$ cat src/rtl/vga_timing_pkg.sv
// Shared constants and helpers for the VGA timing generator.
//   - CNT_W      : raster counter width
//   - COLOR_W    : per-channel colour width
//   - DEF_*      : 640x480@60 default timing
//   - OFF_COLOR  : colour driven while blanked
//   - h_total/v_total : total line/frame length from the porch/sync widths
package vga_timing_pkg;

   localparam int CNT_W     = 11;
   localparam int COLOR_W   = 8;
   localparam int MAX_TOTAL = 1 << CNT_W;

   localparam int DEF_H_VISIBLE = 640;
   localparam int DEF_H_FRONT   = 16;
   localparam int DEF_H_SYNC    = 96;
   localparam int DEF_H_BACK    = 48;
   localparam int DEF_V_VISIBLE = 480;
   localparam int DEF_V_FRONT   = 10;
   localparam int DEF_V_SYNC    = 2;
   localparam int DEF_V_BACK    = 33;

   localparam logic [COLOR_W-1:0] OFF_COLOR = '0;

   function automatic int h_total(input int visible, input int front,
                                  input int sync, input int back);
      return visible + front + sync + back;
   endfunction

   function automatic int v_total(input int visible, input int front,
                                  input int sync, input int back);
      return visible + front + sync + back;
   endfunction

endpackage

$ cat src/rtl/vga_timing_generator_if.sv
// Raster / colour / DAC bundle of the VGA timing generator.
//   master : the timing generator (drives raster + DAC pins, takes en and colour)
//   slave  : the consumer side (image generators, DAC, testbench)
interface vga_timing_generator_if;
   import vga_timing_pkg::*;

   logic                en;
   logic [CNT_W-1:0]    HCNT;
   logic [CNT_W-1:0]    VCNT;
   logic                IAA;
   logic                HS;
   logic                VS;
   logic                FRAME_START;
   logic [COLOR_W-1:0]  R_IN;
   logic [COLOR_W-1:0]  G_IN;
   logic [COLOR_W-1:0]  B_IN;
   logic [COLOR_W-1:0]  VGA_R;
   logic [COLOR_W-1:0]  VGA_G;
   logic [COLOR_W-1:0]  VGA_B;
   logic                VGA_HS;
   logic                VGA_VS;
   logic                VGA_BLANK_N;
   logic                VGA_SYNC_N;

   modport master (
      input  en, R_IN, G_IN, B_IN,
      output HCNT, VCNT, IAA, HS, VS, FRAME_START,
             VGA_R, VGA_G, VGA_B, VGA_HS, VGA_VS, VGA_BLANK_N, VGA_SYNC_N
   );

   modport slave (
      output en, R_IN, G_IN, B_IN,
      input  HCNT, VCNT, IAA, HS, VS, FRAME_START,
             VGA_R, VGA_G, VGA_B, VGA_HS, VGA_VS, VGA_BLANK_N, VGA_SYNC_N
   );

endinterface

$ cat src/rtl/vga_sync_delay.sv
// Shift register of configurable width and depth with clock enable and
// synchronous clear. DEPTH=0 degenerates to a wire.
//   clk : clock          en  : shift when 1, hold when 0
//   clr : sync clear to CLR_VAL (priority over en)
//   d   : input word     q   : word delayed by DEPTH enabled cycles
module vga_sync_delay #(
   parameter int               WIDTH   = 3,
   parameter int               DEPTH   = 1,
   parameter logic [WIDTH-1:0] CLR_VAL = '0
) (
   input  logic             clk,
   input  logic             en,
   input  logic             clr,
   input  logic [WIDTH-1:0] d,
   output logic [WIDTH-1:0] q
);

   generate
      if (DEPTH == 0) begin : g_pass
         logic unused_ctrl;
         assign unused_ctrl = ^{clk, en, clr};
         assign q = d;
      end else begin : g_shift
         logic [WIDTH-1:0] stage [DEPTH];

         always_ff @(posedge clk) begin
            if (clr) begin
               for (int k = 0; k < DEPTH; k++) stage[k] <= CLR_VAL;
            end else if (en) begin
               stage[0] <= d;
               for (int k = 1; k < DEPTH; k++) stage[k] <= stage[k-1];
            end
         end

         assign q = stage[DEPTH-1];
      end
   endgenerate

endmodule

$ cat src/rtl/vga_timing_generator.sv
// Pixel-clock VGA timing master.
// Generates the HCNT/VCNT/IAA/HS/VS/FRAME_START raster for the image
// generators, takes their colour back PIPE_DELAY cycles later, and re-aligns
// it with an equally delayed copy of blank/sync before driving the DAC.
//   VGA_CLK : pixel clock            rst : synchronous reset, active-high
//   vga     : master side of vga_timing_generator_if
//             (en, R/G/B_IN in; raster, VGA_R/G/B, VGA_HS/VS, BLANK_N, SYNC_N out)
module vga_timing_generator
   import vga_timing_pkg::*;
#(
   parameter int   H_VISIBLE  = DEF_H_VISIBLE,
   parameter int   H_FRONT    = DEF_H_FRONT,
   parameter int   H_SYNC     = DEF_H_SYNC,
   parameter int   H_BACK     = DEF_H_BACK,
   parameter int   V_VISIBLE  = DEF_V_VISIBLE,
   parameter int   V_FRONT    = DEF_V_FRONT,
   parameter int   V_SYNC     = DEF_V_SYNC,
   parameter int   V_BACK     = DEF_V_BACK,
   parameter logic H_SYNC_POL = 1'b0,
   parameter logic V_SYNC_POL = 1'b0,
   parameter int   PIPE_DELAY = 1
) (
   input logic                    VGA_CLK,
   input logic                    rst,
   vga_timing_generator_if.master vga
);

   localparam int H_TOTAL = h_total(H_VISIBLE, H_FRONT, H_SYNC, H_BACK);
   localparam int V_TOTAL = v_total(V_VISIBLE, V_FRONT, V_SYNC, V_BACK);

   generate
      if (H_TOTAL > MAX_TOTAL || V_TOTAL > MAX_TOTAL) begin : g_bad_total
         $error("vga_timing_generator: H_TOTAL/V_TOTAL exceed counter range");
      end
      if (PIPE_DELAY < 0 || PIPE_DELAY > 7) begin : g_bad_delay
         $error("vga_timing_generator: PIPE_DELAY must be 0..7");
      end
   endgenerate

   localparam logic [CNT_W-1:0] H_LAST   = CNT_W'(H_TOTAL - 1);
   localparam logic [CNT_W-1:0] V_LAST   = CNT_W'(V_TOTAL - 1);
   localparam logic [CNT_W-1:0] H_VIS    = CNT_W'(H_VISIBLE);
   localparam logic [CNT_W-1:0] V_VIS    = CNT_W'(V_VISIBLE);
   localparam logic [CNT_W-1:0] HS_FIRST = CNT_W'(H_VISIBLE + H_FRONT);
   localparam logic [CNT_W-1:0] HS_LAST  = CNT_W'(H_VISIBLE + H_FRONT + H_SYNC - 1);
   localparam logic [CNT_W-1:0] VS_FIRST = CNT_W'(V_VISIBLE + V_FRONT);
   localparam logic [CNT_W-1:0] VS_LAST  = CNT_W'(V_VISIBLE + V_FRONT + V_SYNC - 1);
   // {IAA, HS, VS} as seen during blank with inactive syncs
   localparam logic [2:0]       SYNC_IDLE = {1'b0, ~H_SYNC_POL, ~V_SYNC_POL};

   // p0: h/v hold the pixel that the next enabled edge will present
   logic [CNT_W-1:0] h_p0, v_p0;
   logic [CNT_W-1:0] h_nxt, v_nxt;
   logic             iaa_nxt, hs_nxt, vs_nxt, fs_nxt;

   // p1: raster outputs
   logic [CNT_W-1:0] hcnt_p1, vcnt_p1;
   logic             iaa_p1, hs_p1, vs_p1, fs_p1;

   // p2: delay-line tail merged with colour
   logic [2:0]         sync_tail;
   logic [COLOR_W-1:0] r_p2, g_p2, b_p2;
   logic               blank_n_p2, hs_p2, vs_p2;

   always_comb begin
      h_nxt   = h_p0 + CNT_W'(1);
      v_nxt   = v_p0;
      iaa_nxt = (h_p0 < H_VIS) && (v_p0 < V_VIS);
      hs_nxt  = ~H_SYNC_POL;
      vs_nxt  = ~V_SYNC_POL;
      fs_nxt  = (h_p0 == '0) && (v_p0 == '0);

      if (h_p0 == H_LAST) begin
         h_nxt = '0;
         v_nxt = (v_p0 == V_LAST) ? '0 : v_p0 + CNT_W'(1);
      end
      if (h_p0 >= HS_FIRST && h_p0 <= HS_LAST) hs_nxt = H_SYNC_POL;
      // v only moves on a line wrap, so VS can only toggle alongside HCNT=0
      if (v_p0 >= VS_FIRST && v_p0 <= VS_LAST) vs_nxt = V_SYNC_POL;
   end

   // ---- p0 -> p1: counter advance and raster decode ----
   always_ff @(posedge VGA_CLK) begin
      if (rst) begin
         h_p0    <= '0;
         v_p0    <= '0;
         hcnt_p1 <= '0;
         vcnt_p1 <= '0;
         iaa_p1  <= 1'b0;
         hs_p1   <= ~H_SYNC_POL;
         vs_p1   <= ~V_SYNC_POL;
         fs_p1   <= 1'b0;
      end else if (vga.en) begin
         h_p0    <= h_nxt;
         v_p0    <= v_nxt;
         hcnt_p1 <= h_p0;
         vcnt_p1 <= v_p0;
         iaa_p1  <= iaa_nxt;
         hs_p1   <= hs_nxt;
         vs_p1   <= vs_nxt;
         fs_p1   <= fs_nxt;
      end
   end

   assign vga.HCNT        = hcnt_p1;
   assign vga.VCNT        = vcnt_p1;
   assign vga.IAA         = iaa_p1;
   assign vga.HS          = hs_p1;
   assign vga.VS          = vs_p1;
   assign vga.FRAME_START = fs_p1;

   // ---- p1 -> tail: match the image generators' latency ----
   vga_sync_delay #(
      .WIDTH   (3),
      .DEPTH   (PIPE_DELAY),
      .CLR_VAL (SYNC_IDLE)
   ) u_sync_delay (
      .clk (VGA_CLK),
      .en  (vga.en),
      .clr (rst),
      .d   ({iaa_p1, hs_p1, vs_p1}),
      .q   (sync_tail)
   );

   // ---- tail -> p2: DAC output register, colour gated by delayed IAA ----
   always_ff @(posedge VGA_CLK) begin
      if (rst) begin
         r_p2       <= OFF_COLOR;
         g_p2       <= OFF_COLOR;
         b_p2       <= OFF_COLOR;
         blank_n_p2 <= 1'b0;
         hs_p2      <= ~H_SYNC_POL;
         vs_p2      <= ~V_SYNC_POL;
      end else if (vga.en) begin
         r_p2       <= sync_tail[2] ? vga.R_IN : OFF_COLOR;
         g_p2       <= sync_tail[2] ? vga.G_IN : OFF_COLOR;
         b_p2       <= sync_tail[2] ? vga.B_IN : OFF_COLOR;
         blank_n_p2 <= sync_tail[2];
         hs_p2      <= sync_tail[1];
         vs_p2      <= sync_tail[0];
      end
   end

   assign vga.VGA_R       = r_p2;
   assign vga.VGA_G       = g_p2;
   assign vga.VGA_B       = b_p2;
   assign vga.VGA_BLANK_N = blank_n_p2;
   assign vga.VGA_HS      = hs_p2;
   assign vga.VGA_VS      = vs_p2;
   // no sync-on-green
   assign vga.VGA_SYNC_N  = 1'b0;

endmodule

$ cat src/flat_wrapper.sv
// flat-port wrapper written by rule: the top's interface ports become plain ports
module vga_timing_generator_flat import vga_timing_pkg::*;
#(
   parameter int   H_VISIBLE  = DEF_H_VISIBLE,
   parameter int   H_FRONT    = DEF_H_FRONT,
   parameter int   H_SYNC     = DEF_H_SYNC,
   parameter int   H_BACK     = DEF_H_BACK,
   parameter int   V_VISIBLE  = DEF_V_VISIBLE,
   parameter int   V_FRONT    = DEF_V_FRONT,
   parameter int   V_SYNC     = DEF_V_SYNC,
   parameter int   V_BACK     = DEF_V_BACK,
   parameter logic H_SYNC_POL = 1'b0,
   parameter logic V_SYNC_POL = 1'b0,
   parameter int   PIPE_DELAY = 1
)
  (VGA_CLK, rst, vga_en, vga_R_IN, vga_G_IN, vga_B_IN, vga_HCNT, vga_VCNT, vga_IAA, vga_HS, vga_VS, vga_FRAME_START, vga_VGA_R, vga_VGA_G, vga_VGA_B, vga_VGA_HS, vga_VGA_VS, vga_VGA_BLANK_N, vga_VGA_SYNC_N);
  vga_timing_generator_if vga_i ();
  input logic VGA_CLK;
  input logic rst;
  input wire logic [$bits(vga_i.en)-1:0] vga_en;
  input wire logic [$bits(vga_i.R_IN)-1:0] vga_R_IN;
  input wire logic [$bits(vga_i.G_IN)-1:0] vga_G_IN;
  input wire logic [$bits(vga_i.B_IN)-1:0] vga_B_IN;
  output wire logic [$bits(vga_i.HCNT)-1:0] vga_HCNT;
  output wire logic [$bits(vga_i.VCNT)-1:0] vga_VCNT;
  output wire logic [$bits(vga_i.IAA)-1:0] vga_IAA;
  output wire logic [$bits(vga_i.HS)-1:0] vga_HS;
  output wire logic [$bits(vga_i.VS)-1:0] vga_VS;
  output wire logic [$bits(vga_i.FRAME_START)-1:0] vga_FRAME_START;
  output wire logic [$bits(vga_i.VGA_R)-1:0] vga_VGA_R;
  output wire logic [$bits(vga_i.VGA_G)-1:0] vga_VGA_G;
  output wire logic [$bits(vga_i.VGA_B)-1:0] vga_VGA_B;
  output wire logic [$bits(vga_i.VGA_HS)-1:0] vga_VGA_HS;
  output wire logic [$bits(vga_i.VGA_VS)-1:0] vga_VGA_VS;
  output wire logic [$bits(vga_i.VGA_BLANK_N)-1:0] vga_VGA_BLANK_N;
  output wire logic [$bits(vga_i.VGA_SYNC_N)-1:0] vga_VGA_SYNC_N;
  assign vga_i.en = vga_en;
  assign vga_i.R_IN = vga_R_IN;
  assign vga_i.G_IN = vga_G_IN;
  assign vga_i.B_IN = vga_B_IN;
  assign vga_HCNT = vga_i.HCNT;
  assign vga_VCNT = vga_i.VCNT;
  assign vga_IAA = vga_i.IAA;
  assign vga_HS = vga_i.HS;
  assign vga_VS = vga_i.VS;
  assign vga_FRAME_START = vga_i.FRAME_START;
  assign vga_VGA_R = vga_i.VGA_R;
  assign vga_VGA_G = vga_i.VGA_G;
  assign vga_VGA_B = vga_i.VGA_B;
  assign vga_VGA_HS = vga_i.VGA_HS;
  assign vga_VGA_VS = vga_i.VGA_VS;
  assign vga_VGA_BLANK_N = vga_i.VGA_BLANK_N;
  assign vga_VGA_SYNC_N = vga_i.VGA_SYNC_N;
  vga_timing_generator #(.H_VISIBLE(H_VISIBLE), .H_FRONT(H_FRONT), .H_SYNC(H_SYNC), .H_BACK(H_BACK), .V_VISIBLE(V_VISIBLE), .V_FRONT(V_FRONT), .V_SYNC(V_SYNC), .V_BACK(V_BACK), .H_SYNC_POL(H_SYNC_POL), .V_SYNC_POL(V_SYNC_POL), .PIPE_DELAY(PIPE_DELAY)) u_core (.VGA_CLK(VGA_CLK), .rst(rst), .vga(vga_i));
endmodule
$ cat config.mk
export PLATFORM = ihp-sg13g2
export DESIGN_NAME = vga_timing_generator_flat
export DESIGN_NICKNAME = d
export VERILOG_FILES = /design/src/rtl/vga_timing_pkg.sv /design/src/rtl/vga_timing_generator_if.sv /design/src/rtl/vga_sync_delay.sv /design/src/rtl/vga_timing_generator.sv /design/src/flat_wrapper.sv
export SDC_FILE = /design/constraint.sdc
export NUM_CORES = 1
export LEC_CHECK = 0
export ABC_AREA = 1
export BUFFER_PORTS_ARGS = -buffer_cell sg13g2_buf_2
export CAP_MARGIN = 20
export CORE_ASPECT_RATIO = 0.75
export CORE_MARGIN = 20
export CORE_UTILIZATION = 59
export CTS_CLUSTER_DIAMETER = 40
export DETAILED_ROUTE_END_ITERATION = 16
export PLACE_DENSITY_LB_ADDON = 0.15
export SYNTH_ARGS = -nofsm -noshare
export SYNTH_HDL_FRONTEND = slang
export SYNTH_SLANG_ARGS = --single-unit
$ cat constraint.sdc
create_clock -name VGA_CLK -period 2.5 [get_ports VGA_CLK]
set_input_delay 0 -clock VGA_CLK [delete_from_list [all_inputs] [get_ports VGA_CLK]]
set_output_delay 0 -clock VGA_CLK [all_outputs]
set_load 0.02 [all_outputs]
== Word-level counts from Yosys, hierarchy flattened ==
Memory sizes are Yosys's and may differ from the RTL's.
Index checks and enable logic that the tools add are counted.

* RAM bits: 3
* Register bits: 75
* Input port bits: 27
* Logic and storage cells: 47
* Memories: 1
* Output and inout port bits: 54

* Multiplexer cells: 14
* Equality and inequality tests: 2
* Reduce and logical (&&, ||, !) cells: 8
* $lt $le $gt $ge: 6
* $add $sub $neg: 2

{| class="wikitable"
|+ Memories
! memory !! words !! bits a word !! read ports !! clocked after Yosys merged registers in !! write ports !! RTL line !! text
|-
| u_core.u_sync_delay.g_shift.stage || 1 || 3 || 1 || 0 || 1 || vga_sync_delay.sv:24 || <nowiki>logic [WIDTH-1:0] stage [DEPTH];</nowiki>
|}

{| class="wikitable"
|+ Operator list
! operator !! number
|-
| $mux 8 || 3
|-
| $add 11x1->11 const B || 2
|-
| $eq 11x10->1 const B || 2
|-
| $logic_not 11->1 || 2
|-
| $mux 11 || 2
|-
| $ge 11x10->1 const B || 1
|-
| $ge 11x9->1 const B || 1
|-
| $le 11x10->1 const B || 1
|-
| $le 11x9->1 const B || 1
|-
| $lt 11x10->1 const B || 1
|-
| $lt 11x9->1 const B || 1
|-
| $mux 1 || 8
|-
| $logic_and 1x1->1 || 4
|-
| $mux 3 || 1
|-
| $reduce_or 3->1 || 1
|-
| $reduce_and 2->1 || 1
|}

== Longest topological paths before layout ==
Gate-level depths: netlist of the first run.

* Depth after elaboration: 5
* Gate-level depth with buffers: 8
* Mapped depth without buffers: 8

== Cells and area by module ==
From an unflattened synthesis of the first run, not the netlist that was laid out.

* Cell total of the unflattened synthesis: 370
* Area total of the unflattened synthesis: 6255.1 µm²

{| class="wikitable"
|+ By module, submodules not included
! module !! cells an instance !! area each (µm²) !! seq. area each (µm²) !! instances
|-
| vga_timing_generator || 355 || 6013.8 || 3674.2 || 1
|-
| vga_sync_delay || 15 || 241.3 || 147.0 || 1
|}

== Worst setup path before layout of the first run ==
No wires, ideal clock.

* Path kind: reg-to-reg
* Start point: reg u_core.h_p0[0]
* End point: reg u_core.v_p0[10]
* Data required time: 2381 ps
* Slack: 1558 ps
* Clock period less this slack: 942 ps
* Cell stages (with the launch flop): 9
* Setup time: 119 ps
* Arrival: 823 ps
* Path through: dfrbpq_1 -> nand2_2 -> nor3_2 -> nand3_1 -> nor2b_2 -> buf_8 -> nand2_2 -> nand2_2 -> nor2b_2

* Word-level cells in the longest chain between the ends: 2

{| class="wikitable"
|+ RTL lines
! item !! RTL line !! text
|-
| from (decl) || vga_timing_generator.sv:52 || <nowiki>logic [CNT_W-1:0] h_p0, v_p0;</nowiki>
|-
| from (signal assigned) || vga_timing_generator.sv:94 || <nowiki>h_p0 <= h_nxt;</nowiki>
|-
| $eq 11x10->1 || vga_timing_generator.sv:73 || <nowiki>if (h_p0 == H_LAST) begin</nowiki>
|-
| $reduce_and 2->1 (no source line) || n/a ||
|-
| to (signal assigned) || vga_timing_generator.sv:95 || <nowiki>v_p0 <= v_nxt;</nowiki>
|-
| to (decl) || vga_timing_generator.sv:52 ||
|}

Every way passes these cells.
A chain may end at the register's enable or synchronous reset.

==> metrics.cfg, run 1 <==
[power_and_ir_drop]
p_per_area_mw_per_mm2 = 308
internal_power_uw = 2230
max-vdd-ir-drop_mv = 3.88
p_total_uw = 2600
p_seq_frac = 0.651
power.switching_uw = 379
netSwitchingFraction = 0.145
clkPwrFrac = 0.304
p_leak_uw = 0.176
comb_power_share = 0.045

[global_route]
antenna_found_initial = 0
overflow = 0
track_usage = 0.0884
use_metal2 = 0.229
grt_busiest_layer = Metal2
gr-usage-metal3 = 0.136
grt_pass1_wl_um = 20900
grt_start_max_net_pins = 17
grt_pass1_vias = 3180
grtUsagemetal4 = 0

[cells_and_area]
antenna_cells = 0
area_growth_pct = 33.2
most-common-layout-cells = buf_2 (79), dfrbpq_1 (78), tiehi (78)
nFillCells = 419
final_common_cell = buf_2
multi_input_area_sq_mm = 0.00200
seq_area_sq_mm = 0.00382
drive_above_1_share = 0.198
fin_nets = 624
fin_util = 0.815

[sta]
setup_ws_ps = 1180
finalCritPeriodShare = 0.526
tns_ps = 0
max_freq_ghz = 0.760
drv_fanout = 1
setup_viol = 0
tightest_slew_ps = 304
timing.final.crit_period_ps = 1320
slew_headroom = 0.879
rsz0062_at_grt = false
clock_skew_ps = 3.82
hold_viol_final = 0
finalMaxSlewViolations = 0
hold_slack_ps = 216

[detailed_routing]
routed_wirelength_um = 13400
dr_wl_metal4_um = 422
first_iter_violations = 171
wl_metal2_um = 7330
vias = 3060
firstDrtPassIters = 4
ant_nets = 0
drc = 0
via_per_inst = 5.13
routedWlPerCell_um = 22.4
wl_metal3_um = 5590

[critical_path]
critPathLaunch = vga_en
cp.required_ps = 2690
critPathArrivalTime_ps = 1510
startpoint_type = input pin
endpoint_kind = register
r2r_start = u_core.h_p0[0]
criticalPathCategory = input pin to register
cp_max_fo = 8

[floorplan]
coreArea_sq_mm = 0.0104
die_y_um = 130
start_util = 0.612
num_rows = 23
dieWidth_um = 160
taps = 0
floorplan.die_area_sq_mm = 0.0208
num_io_pins = 81

[yosys]
synth_area_leaders = dfrbpq_1 (60%), nand2_1 (8.3%), o21ai_1 (7.6%)
syn_inst = 391
synth_seq_cells = 78
yosysTopAreaCellShare = 0.601
ys_types = 26
syn_area_sq_mm = 0.00636
synth_area_per_cell_sq_um = 16.3
synth_top_area_cell = dfrbpq_1
yosysSeqAreaShare = 0.601
ys_warn_count = 1

[clock_network]
cts_tree = built
clk_pin_slew_ps = 30
numCtsBuffers = 17
cts_setup_buffers = 0
clkLatencyLatePin_ps = 330
htree_levels = 4
clock-sinks = 78
cts_root_buf = buf_4
cts_buffer_depth = 2
cts_resized = 0
cts_hold_buf = 27

[outcome]
violations = fanout limit
outcome = finished, violations left

[place]
globalplace.congestion = 0.535
hpwlAfterDp_um = 9980
dpl_worst_slack_ps = 1220
portBuffers = 79

[worst_hold_path]
min_from = vga_G_IN[1]
hp-class = input pin to register

[flow_run]
cap_violations = 0

[cell type report]
type                       count  share of cell area
sequential                    78               0.451
timing repair buffer         125               0.153
clock inverter                 2             0.00129
tie                           79              0.0677
multi-input combinational    230               0.236
clock buffer                  17              0.0463
inverter                      66              0.0444
[critical path: stages]
cell and delay [ps]:
dlygate4sd3_1 370, buf_2 120, nor2_1 260, buf_1 220, buf_1 190, buf_1 200, nand2_1 90, o21ai_1 60
[path summary, 6_finish.rpt]
| check | endpoint | slack (ps) | cells after the start |
|---|---|---|---|
| worst max-delay path | u_core.vga.VGA_R[1] | 1180 | 8 |
| worst min-delay path | u_core.vga.VGA_G[1] | 220 | 4 |
| worst max register to register | u_core.v_p0[8] | 1240 | 7 |
| worst min register to register | u_core.vga.HCNT[8] | 290 | 2 |
[flip-flops by register name, indices dropped and copies added, names as in the netlist, 3 cells and up]
register,cells
u_core.vga.HCNT,11
u_core.u_sync_delay.g_shift.stage,3
u_core.vga.VCNT,11
u_core.vga.VGA_G,8
u_core.v_p0,11
u_core.vga.VGA_R,8
u_core.h_p0,11
u_core.vga.VGA_B,8
[cells by family after synthesis]
| group | share of synthesized area |
|---|---|
| simple gates | 0.204 |
| other cells | 0.00228 |
| buf+inv | 0.0819 |
| compound gates | 0.101 |
| flops | 0.601 |
| xor+xnor | 0.00914 |
[power by group through the flow]
stage               Sequential (uW)  Clock [uW]  Combinational [uW]
floorplan                      1720           0                43.9
global placement               1710           0                81.3
detailed placement             1710           0                83.9
CTS                            1700         809                 112
global route                   1700         855                 128
finish                         1700         792                 116
[metrics by stage]
stage,cells,cell area [sq um]
2_1_floorplan,468,6910
3_3_place_gp,551,7620
3_5_place_dp,551,7620
4_1_cts,597,8470
5_1_grt,597,8470
6_report,597,8470
[cells in the mapped netlist]
| master | count |
|---|---|
| buf_8 | 1 |
| nand2_2 | 6 |
| dfrbpq_1 | 78 |
| tiehi | 1 |
| buf_1 | 9 |
| nor2b_1 | 3 |
| nand2b_2 | 2 |
| nor3_1 | 13 |
| nand2_1 | 73 |
| nand3_1 | 16 |
| nand4_1 | 5 |
| inv_1 | 59 |
| inv_4 | 1 |
| nor3_2 | 3 |
| xnor2_1 | 4 |
| nor4_1 | 2 |
| inv_2 | 6 |
| tielo | 1 |
| nor2_2 | 2 |
| nor2b_2 | 2 |
| a22oi_1 | 5 |
| o21ai_1 | 53 |
| buf_4 | 2 |
| buf_2 | 3 |
| a21oi_1 | 12 |
| nor2_1 | 29 |
[layer usage]
layer / part of all wire / vias to the layer above
Metal5: 0.0028 / -
Metal2: 0.55 / 1341
Metal4: 0.032 / 2
Metal1: - / 1639
Metal3: 0.42 / 78
Note: power is estimated with default switching activity, not from simulation.
==> inputs of run 2 (changes only) <==
--- a/config.mk
+++ b/config.mk
@@ -5,12 +5,12 @@
 export SDC_FILE = /design/constraint.sdc
 export NUM_CORES = 1
 export LEC_CHECK = 0
-export ABC_AREA = 1
+export ABC_AREA = 0
 export BUFFER_PORTS_ARGS = -buffer_cell sg13g2_buf_2
 export CAP_MARGIN = 20
 export CORE_ASPECT_RATIO = 0.75
 export CORE_MARGIN = 20
-export CORE_UTILIZATION = 59
+export CORE_UTILIZATION = 49
 export CTS_CLUSTER_DIAMETER = 40
 export DETAILED_ROUTE_END_ITERATION = 16
 export PLACE_DENSITY_LB_ADDON = 0.15
==> constraint.sdc (replaced) <==
create_clock -name VGA_CLK -period 1.1 [get_ports VGA_CLK]
set_input_delay 0 -clock VGA_CLK [delete_from_list [all_inputs] [get_ports VGA_CLK]]
set_output_delay 0 -clock VGA_CLK [all_outputs]
set_load 0.02 [all_outputs]
==> metrics.cfg, run 2 <==
[outcome]
outcome = finished, violations left
violations = fanout limit

[yosys]
synth_ff_type = dfrbpq_1
ys_warn_count = 1  ; unchanged
synth_seq_cells = 78  ; unchanged
netlist_top_cells_count = dfrbpq_1 (78), nand2_1 (38), a21oi_1 (35), inv_1 (34), nand2b_1 (29)
yosysSeqAreaShare = 0.600  ; -0.00112
syn_area_sq_mm = 0.00637  ; +0.20%
synth_area_per_cell_sq_um = 17.7  ; +9.1%
yosysTopAreaCellShare = 0.600  ; -0.00112
ys_types = 30  ; +15%
yosysMostFrequentCell = dfrbpq_1
synth_area_leaders = dfrbpq_1 (60%), a21oi_1 (5.0%), a22oi_1 (4.4%)
syn_inst = 359  ; -8.2%
synth_top_area_cell = dfrbpq_1

[cells_and_area]
area_growth_pct = 39.0
final_common_cell = buf_2
antenna_cells = 0  ; unchanged
drive_above_1_share = 0.186  ; -0.0118
most-common-layout-cells = buf_2 (83), tiehi (78), dfrbpq_1 (73)
fin_nets = 623  ; -0.16%

[floorplan]
taps = 0  ; unchanged
floorplan.die_area_sq_mm = 0.0238  ; +15%
die_y_um = 139  ; +6.8%
start_util = 0.514  ; -0.0974
coreArea_sq_mm = 0.0124  ; +19%
dieWidth_um = 172  ; +7.4%
num_io_pins = 81  ; unchanged
num_rows = 25  ; +8.7%

[power_and_ir_drop]
p_total_uw = 6130  ; +140%
max-vdd-ir-drop_mv = 6.15  ; +59%
p_per_area_mw_per_mm2 = 692  ; +130%
p_leak_uw = 0.271  ; +54%

[global_route]
antenna_found_initial = 0  ; unchanged
grt_pass1_wl_um = 19500  ; -6.5%
track_usage = 0.0720  ; -0.0164
grt_start_max_net_pins = 17  ; unchanged
overflow = 0  ; unchanged
grt_pass1_vias = 3149  ; -0.97%

[detailed_routing]
highest-signal-layer = Metal4
wl_metal3_um = 5680  ; +1.6%
dr_wl_metal4_um = 185  ; -56%
vias = 3055  ; -0.16%
routedWlPerCell_um = 20.7  ; -7.7%
ant_nets = 0  ; unchanged
drc = 0  ; unchanged
routed_wirelength_um = 12600  ; -6.0%
wl_metal2_um = 6710  ; -8.5%
via_per_inst = 5.02  ; -2.0%
first_iter_violations = 141  ; -18%
firstDrtPassIters = 4  ; unchanged

[critical_path]
criticalPathCategory = register to register
cp.required_ps = 1320  ; -1370 ps
cp_max_fo = 6  ; -2
reg2reg_depth = 5  ; -2
critPathArrivalTime_ps = 1300  ; -210 ps
startpoint_type = register
endpoint_kind = register

[sta]
timing.final.crit_period_ps = 1080
drv_fanout = 1  ; unchanged
setup_viol = 0  ; unchanged
finalMaxSlewViolations = 0  ; unchanged
slew_headroom = 0.891  ; +0.0129
max_freq_ghz = 0.926
finalCritPeriodShare = 0.982
clock_skew_ps = 7.25  ; +3.43 ps
rsz0062_at_grt = true
tns_ps = 0  ; unchanged
tightest_slew_ps = 272  ; -32.3 ps
hold_viol_final = 0  ; unchanged

[flow_run]
cap_violations = 0  ; unchanged

[clock_network]
clk_pin_slew_ps = 30  ; about the same
cts_tree = built
htree_levels = 4  ; unchanged
cts_root_buf = buf_4
clkLatencyLatePin_ps = 330  ; about the same
cts_buffer_depth = 2  ; unchanged
clock-sinks = 78  ; unchanged
numCtsBuffers = 17  ; unchanged

[place]
hpwlAfterDp_um = 9480  ; -5.0%
portBuffers = 79  ; unchanged
globalplace.congestion = 0.526  ; -1.7%

[worst_hold_path]
min_path_cells = 4  ; unchanged
hp-class = input pin to register

[run 2: cell count changes in the layout (fill, tap and decap cells not counted), moves of 21 or more]
cell,delta
a21oi_1,+22
a22oi_1,+21
buf_1,+45
inv_1,-25
nand2_1,-35
nand2b_1,+29
o21ai_1,-43
[run 2: metrics by stage]
stage          setup WS, ps   util  cells  cell area (sq um)  hold WS, ps
2_1_floorplan         -32.7      -    436               6950          125
3_3_place_gp           34.4  0.635    546               7870          190
3_5_place_dp           1.22  0.635    546               7870          192
4_1_cts                9.62  0.710    604               8800          209
5_1_grt               -72.8  0.715    608               8850          205
6_report               20.3  0.715    608               8850          228
[run 2: cells by family (layout without fill, tap and decap cells)]
logic type                Yosys count  count (layout)  share of synthesized area
buffers and inverters              58             230                     0.0627
muxes                               3               3                    0.00855
xor gates and xnor gates            9               9                     0.0205
AOI/OAI and AO/OA                  73              73                      0.113
and+or+nand+nor                   136             136                      0.193
DFF                                78              78                      0.600
other                               2              79                    0.00228
[run 2: cell type report]
| type | instances | area, sq um |
|---|---|---|
| Clock buffer | 29 | 479 |
| Clock inverter | 2 | 10.9 |
| Fill cell | 587 | 3530 |
| Inverter | 34 | 185 |
| Multi-Input combinational cell | 221 | 2150 |
| Sequential cell | 78 | 3830 |
| Tie cell | 79 | 573 |
| Timing Repair Buffer | 165 | 1620 |
[run 2: final timing paths]
path	start	endpoint	slack [ps]
max	u_core.h_p0[7]	u_core.v_p0[10]	20
min	vga_G_IN[1]	u_core.vga.VGA_G[1]	230
max reg2reg	u_core.h_p0[7]	u_core.v_p0[10]	20
min reg2reg	u_core.vga.FRAME_START	u_core.vga.FRAME_START	290
[run 2: where the power goes]
| group | total, uW | switching, uW | internal (uW) |
|---|---|---|---|
| Combinational | 280 | 143 | 137 |
| Sequential | 3870 | 10.9 | 3860 |
| Clock | 1980 | 759 | 1220 |
| Total | 6130 | 913 | 5220 |
[run 2: critical path: stages (launching register included)]
cell and delay [ps]:
dfrbpq_2 190, nor4_2 170, nand4_1 140, buf_4 120
nor3_1 150, mux2_1 190
[run 2: what timing repair did]
action                                 CTS  global route
pin swaps                                2            12
hold buffers                            26             0
gates resized for setup                  3             3
setup endpoints to repair                6            13
setup buffers                            1             4
endpoints found under the hold margin   31             0
[run 2: layer usage]
layer / vias up / global-route usage
Metal5: - / 0
Metal4: 0 / 0
Metal3: 49 / 0.121
Metal2: 1323 / 0.172
Metal1: 1683 / -
==> inputs of run 3 (changes only) <==
--- a/config.mk
+++ b/config.mk
@@ -14,6 +14,7 @@
 export CTS_CLUSTER_DIAMETER = 40
 export DETAILED_ROUTE_END_ITERATION = 16
 export PLACE_DENSITY_LB_ADDON = 0.15
+export RECOVER_POWER = 100
 export SYNTH_ARGS = -nofsm -noshare
 export SYNTH_HDL_FRONTEND = slang
 export SYNTH_SLANG_ARGS = --single-unit
==> metrics.cfg, run 3 (synthesis results as in run 2) <==
[sta]
hold_viol_final = 0  ; unchanged
setup_viol = 0  ; unchanged
finalMaxSlewViolations = 0  ; unchanged
tns_ps = 0  ; unchanged
rsz0062_at_grt = true
drv_fanout = 1  ; unchanged
max_freq_ghz = 0.927  ; about the same
finalCritPeriodShare = 0.981  ; about the same
tightest_slew_ps = 265  ; -6.67 ps
clock_skew_ps = 8.05  ; +0.802 ps
slew_headroom = 0.894  ; +0.00266
timing.final.crit_period_ps = 1080  ; -0.686 ps

[place]
place_area_sq_mm = 0.00787  ; unchanged
hpwlAfterDp_um = 9480  ; unchanged
portBuffers = 79  ; unchanged
globalplace.congestion = 0.526  ; unchanged

[floorplan]
coreArea_sq_mm = 0.0124  ; unchanged
num_rows = 25  ; unchanged
taps = 0  ; unchanged
start_util = 0.514  ; unchanged
die_y_um = 139  ; unchanged
dieWidth_um = 172  ; unchanged
num_io_pins = 81  ; unchanged
floorplan.die_area_sq_mm = 0.0238  ; unchanged

[clock_network]
htree_levels = 4  ; unchanged
clk_pin_slew_ps = 30  ; about the same
cts_tree = built
clkLatencyLatePin_ps = 330  ; about the same
clock-sinks = 78  ; unchanged
numCtsBuffers = 17  ; unchanged
cts_root_buf = buf_4
cts_buffer_depth = 2  ; unchanged

[cells_and_area]
area_growth_pct = 37.4
antenna_cells = 0  ; unchanged
most-common-layout-cells = buf_1 (120), tiehi (78), dfrbpq_1 (73)
fin_area_sq_mm = 0.00875  ; -1.1%
drive_above_1_share = 0.0938  ; -0.0921
final_common_cell = buf_1
nFillCells = 616  ; +4.9%
fin_nets = 623  ; unchanged

[power_and_ir_drop]
p_total_uw = 6120  ; -0.11%
p_per_area_mw_per_mm2 = 700  ; +1.0%
max-vdd-ir-drop_mv = 7.58  ; +23%
p_leak_uw = 0.270  ; -0.44%

[critical_path]
r2r_start = u_core.h_p0[7]
reg2reg_slack_ps = 20  ; about the same
endpoint_kind = register
reg2reg_depth = 5  ; unchanged
critPathLaunch = u_core.h_p0[7]
rr_endpoint = u_core.v_p0[2]
cp_max_fo = 7  ; +1
endpoint = u_core.v_p0[2]
critPathArrivalTime_ps = 1280  ; -20 ps
cp.required_ps = 1310  ; about the same
criticalPathCategory = register to register
startpoint_type = register

[detailed_routing]
routedWlPerCell_um = 20.6  ; -0.56%
wl_metal2_um = 6710  ; +0.10%
wl_metal3_um = 5660  ; -0.28%
highest-signal-layer = Metal4
routed_wirelength_um = 12500  ; -0.56%
vias = 3028  ; -0.88%
ant_nets = 0  ; unchanged
dr_wl_metal4_um = 123  ; -34%
drc = 0  ; unchanged
first_iter_violations = 118  ; -16%
via_per_inst = 4.98  ; -0.88%
firstDrtPassIters = 4  ; unchanged

[worst_hold_path]
hp-class = input pin to register
min_path_cells = 4  ; unchanged

[global_route]
antenna_found_initial = 0  ; unchanged
grt_start_max_net_pins = 17  ; unchanged
grt_pass1_vias = 3149  ; unchanged
grt_pass1_wl_um = 19500  ; unchanged
overflow = 0  ; unchanged
track_usage = 0.0720  ; unchanged

[outcome]
outcome = finished, violations left
violations = fanout limit

[flow_run]
cap_violations = 0  ; unchanged

-- run 3: changes by cell type in the layout (fill, tap and decap cells not counted) --
| cell | change |
|---|---|
| buf_1 | +56 |
| buf_2 | -56 |
-- run 3: worst min-delay path by stage --
stage / slack [ps] / from / end
final: 230 / vga_G_IN[1] / u_core.vga.VGA_G[1]
after CTS: 210 / vga_B_IN[2] / u_core.vga.VGA_B[2]
after floorplan: 120 / vga_B_IN[0] / u_core.vga.VGA_B[0]
after global placement: 190 / vga_R_IN[6] / u_core.vga.VGA_R[6]
after global routing: 210 / vga_B_IN[3] / u_core.vga.VGA_B[3]
after detailed placement: 190 / vga_B_IN[2] / u_core.vga.VGA_B[2]
-- run 3: repair_timing --
item / CTS / global route
hold buffers: 26 / 0
endpoints found under the setup margin: 6 / 13
gates resized for setup: 3 / 3
hold endpoints to repair: 31 / 0
setup buffers: 1 / 4
pin swaps: 2 / 12
-- run 3: stage by stage --
step	instances	hold slack [ps]	setup WS (ps)	util
final	608	228	21.0	0.707
after CTS	604	209	9.62	0.710
after floorplan	436	125	-32.7	-
after global placement	546	190	34.4	0.635
after detailed placement	546	192	1.22	0.635
after global routing	608	205	-72.8	0.707
-- run 3: area by class of cell --
class | count | area, sq um | area share
multi-input combinational | 221 | 2150 | 0.246
clock inverter | 2 | 10.9 | 0.00124
tie | 79 | 573 | 0.0655
timing repair buffer | 165 | 1520 | 0.174
inverter | 34 | 185 | 0.0211
clock buffer | 29 | 479 | 0.0547
sequential | 78 | 3830 | 0.438
-- run 3: layer usage --
metal / vias up / GRT usage
Metal5: - / 0
Metal1: 1684 / -
Metal2: 1309 / 0.172
Metal4: 0 / 0
Metal3: 35 / 0.121
-- run 3: critical path, cell delays in order, from the launching register on --
cell and delay (ps):
dfrbpq_2 190, nor4_2 170, buf_2 130, and4_2 240, nand4_1 130, a21oi_1 90
-- run 3: report_power, final --
part	internal (uW)	switching, uW
logic	131	142
clock network	1220	759
registers	3860	10.5
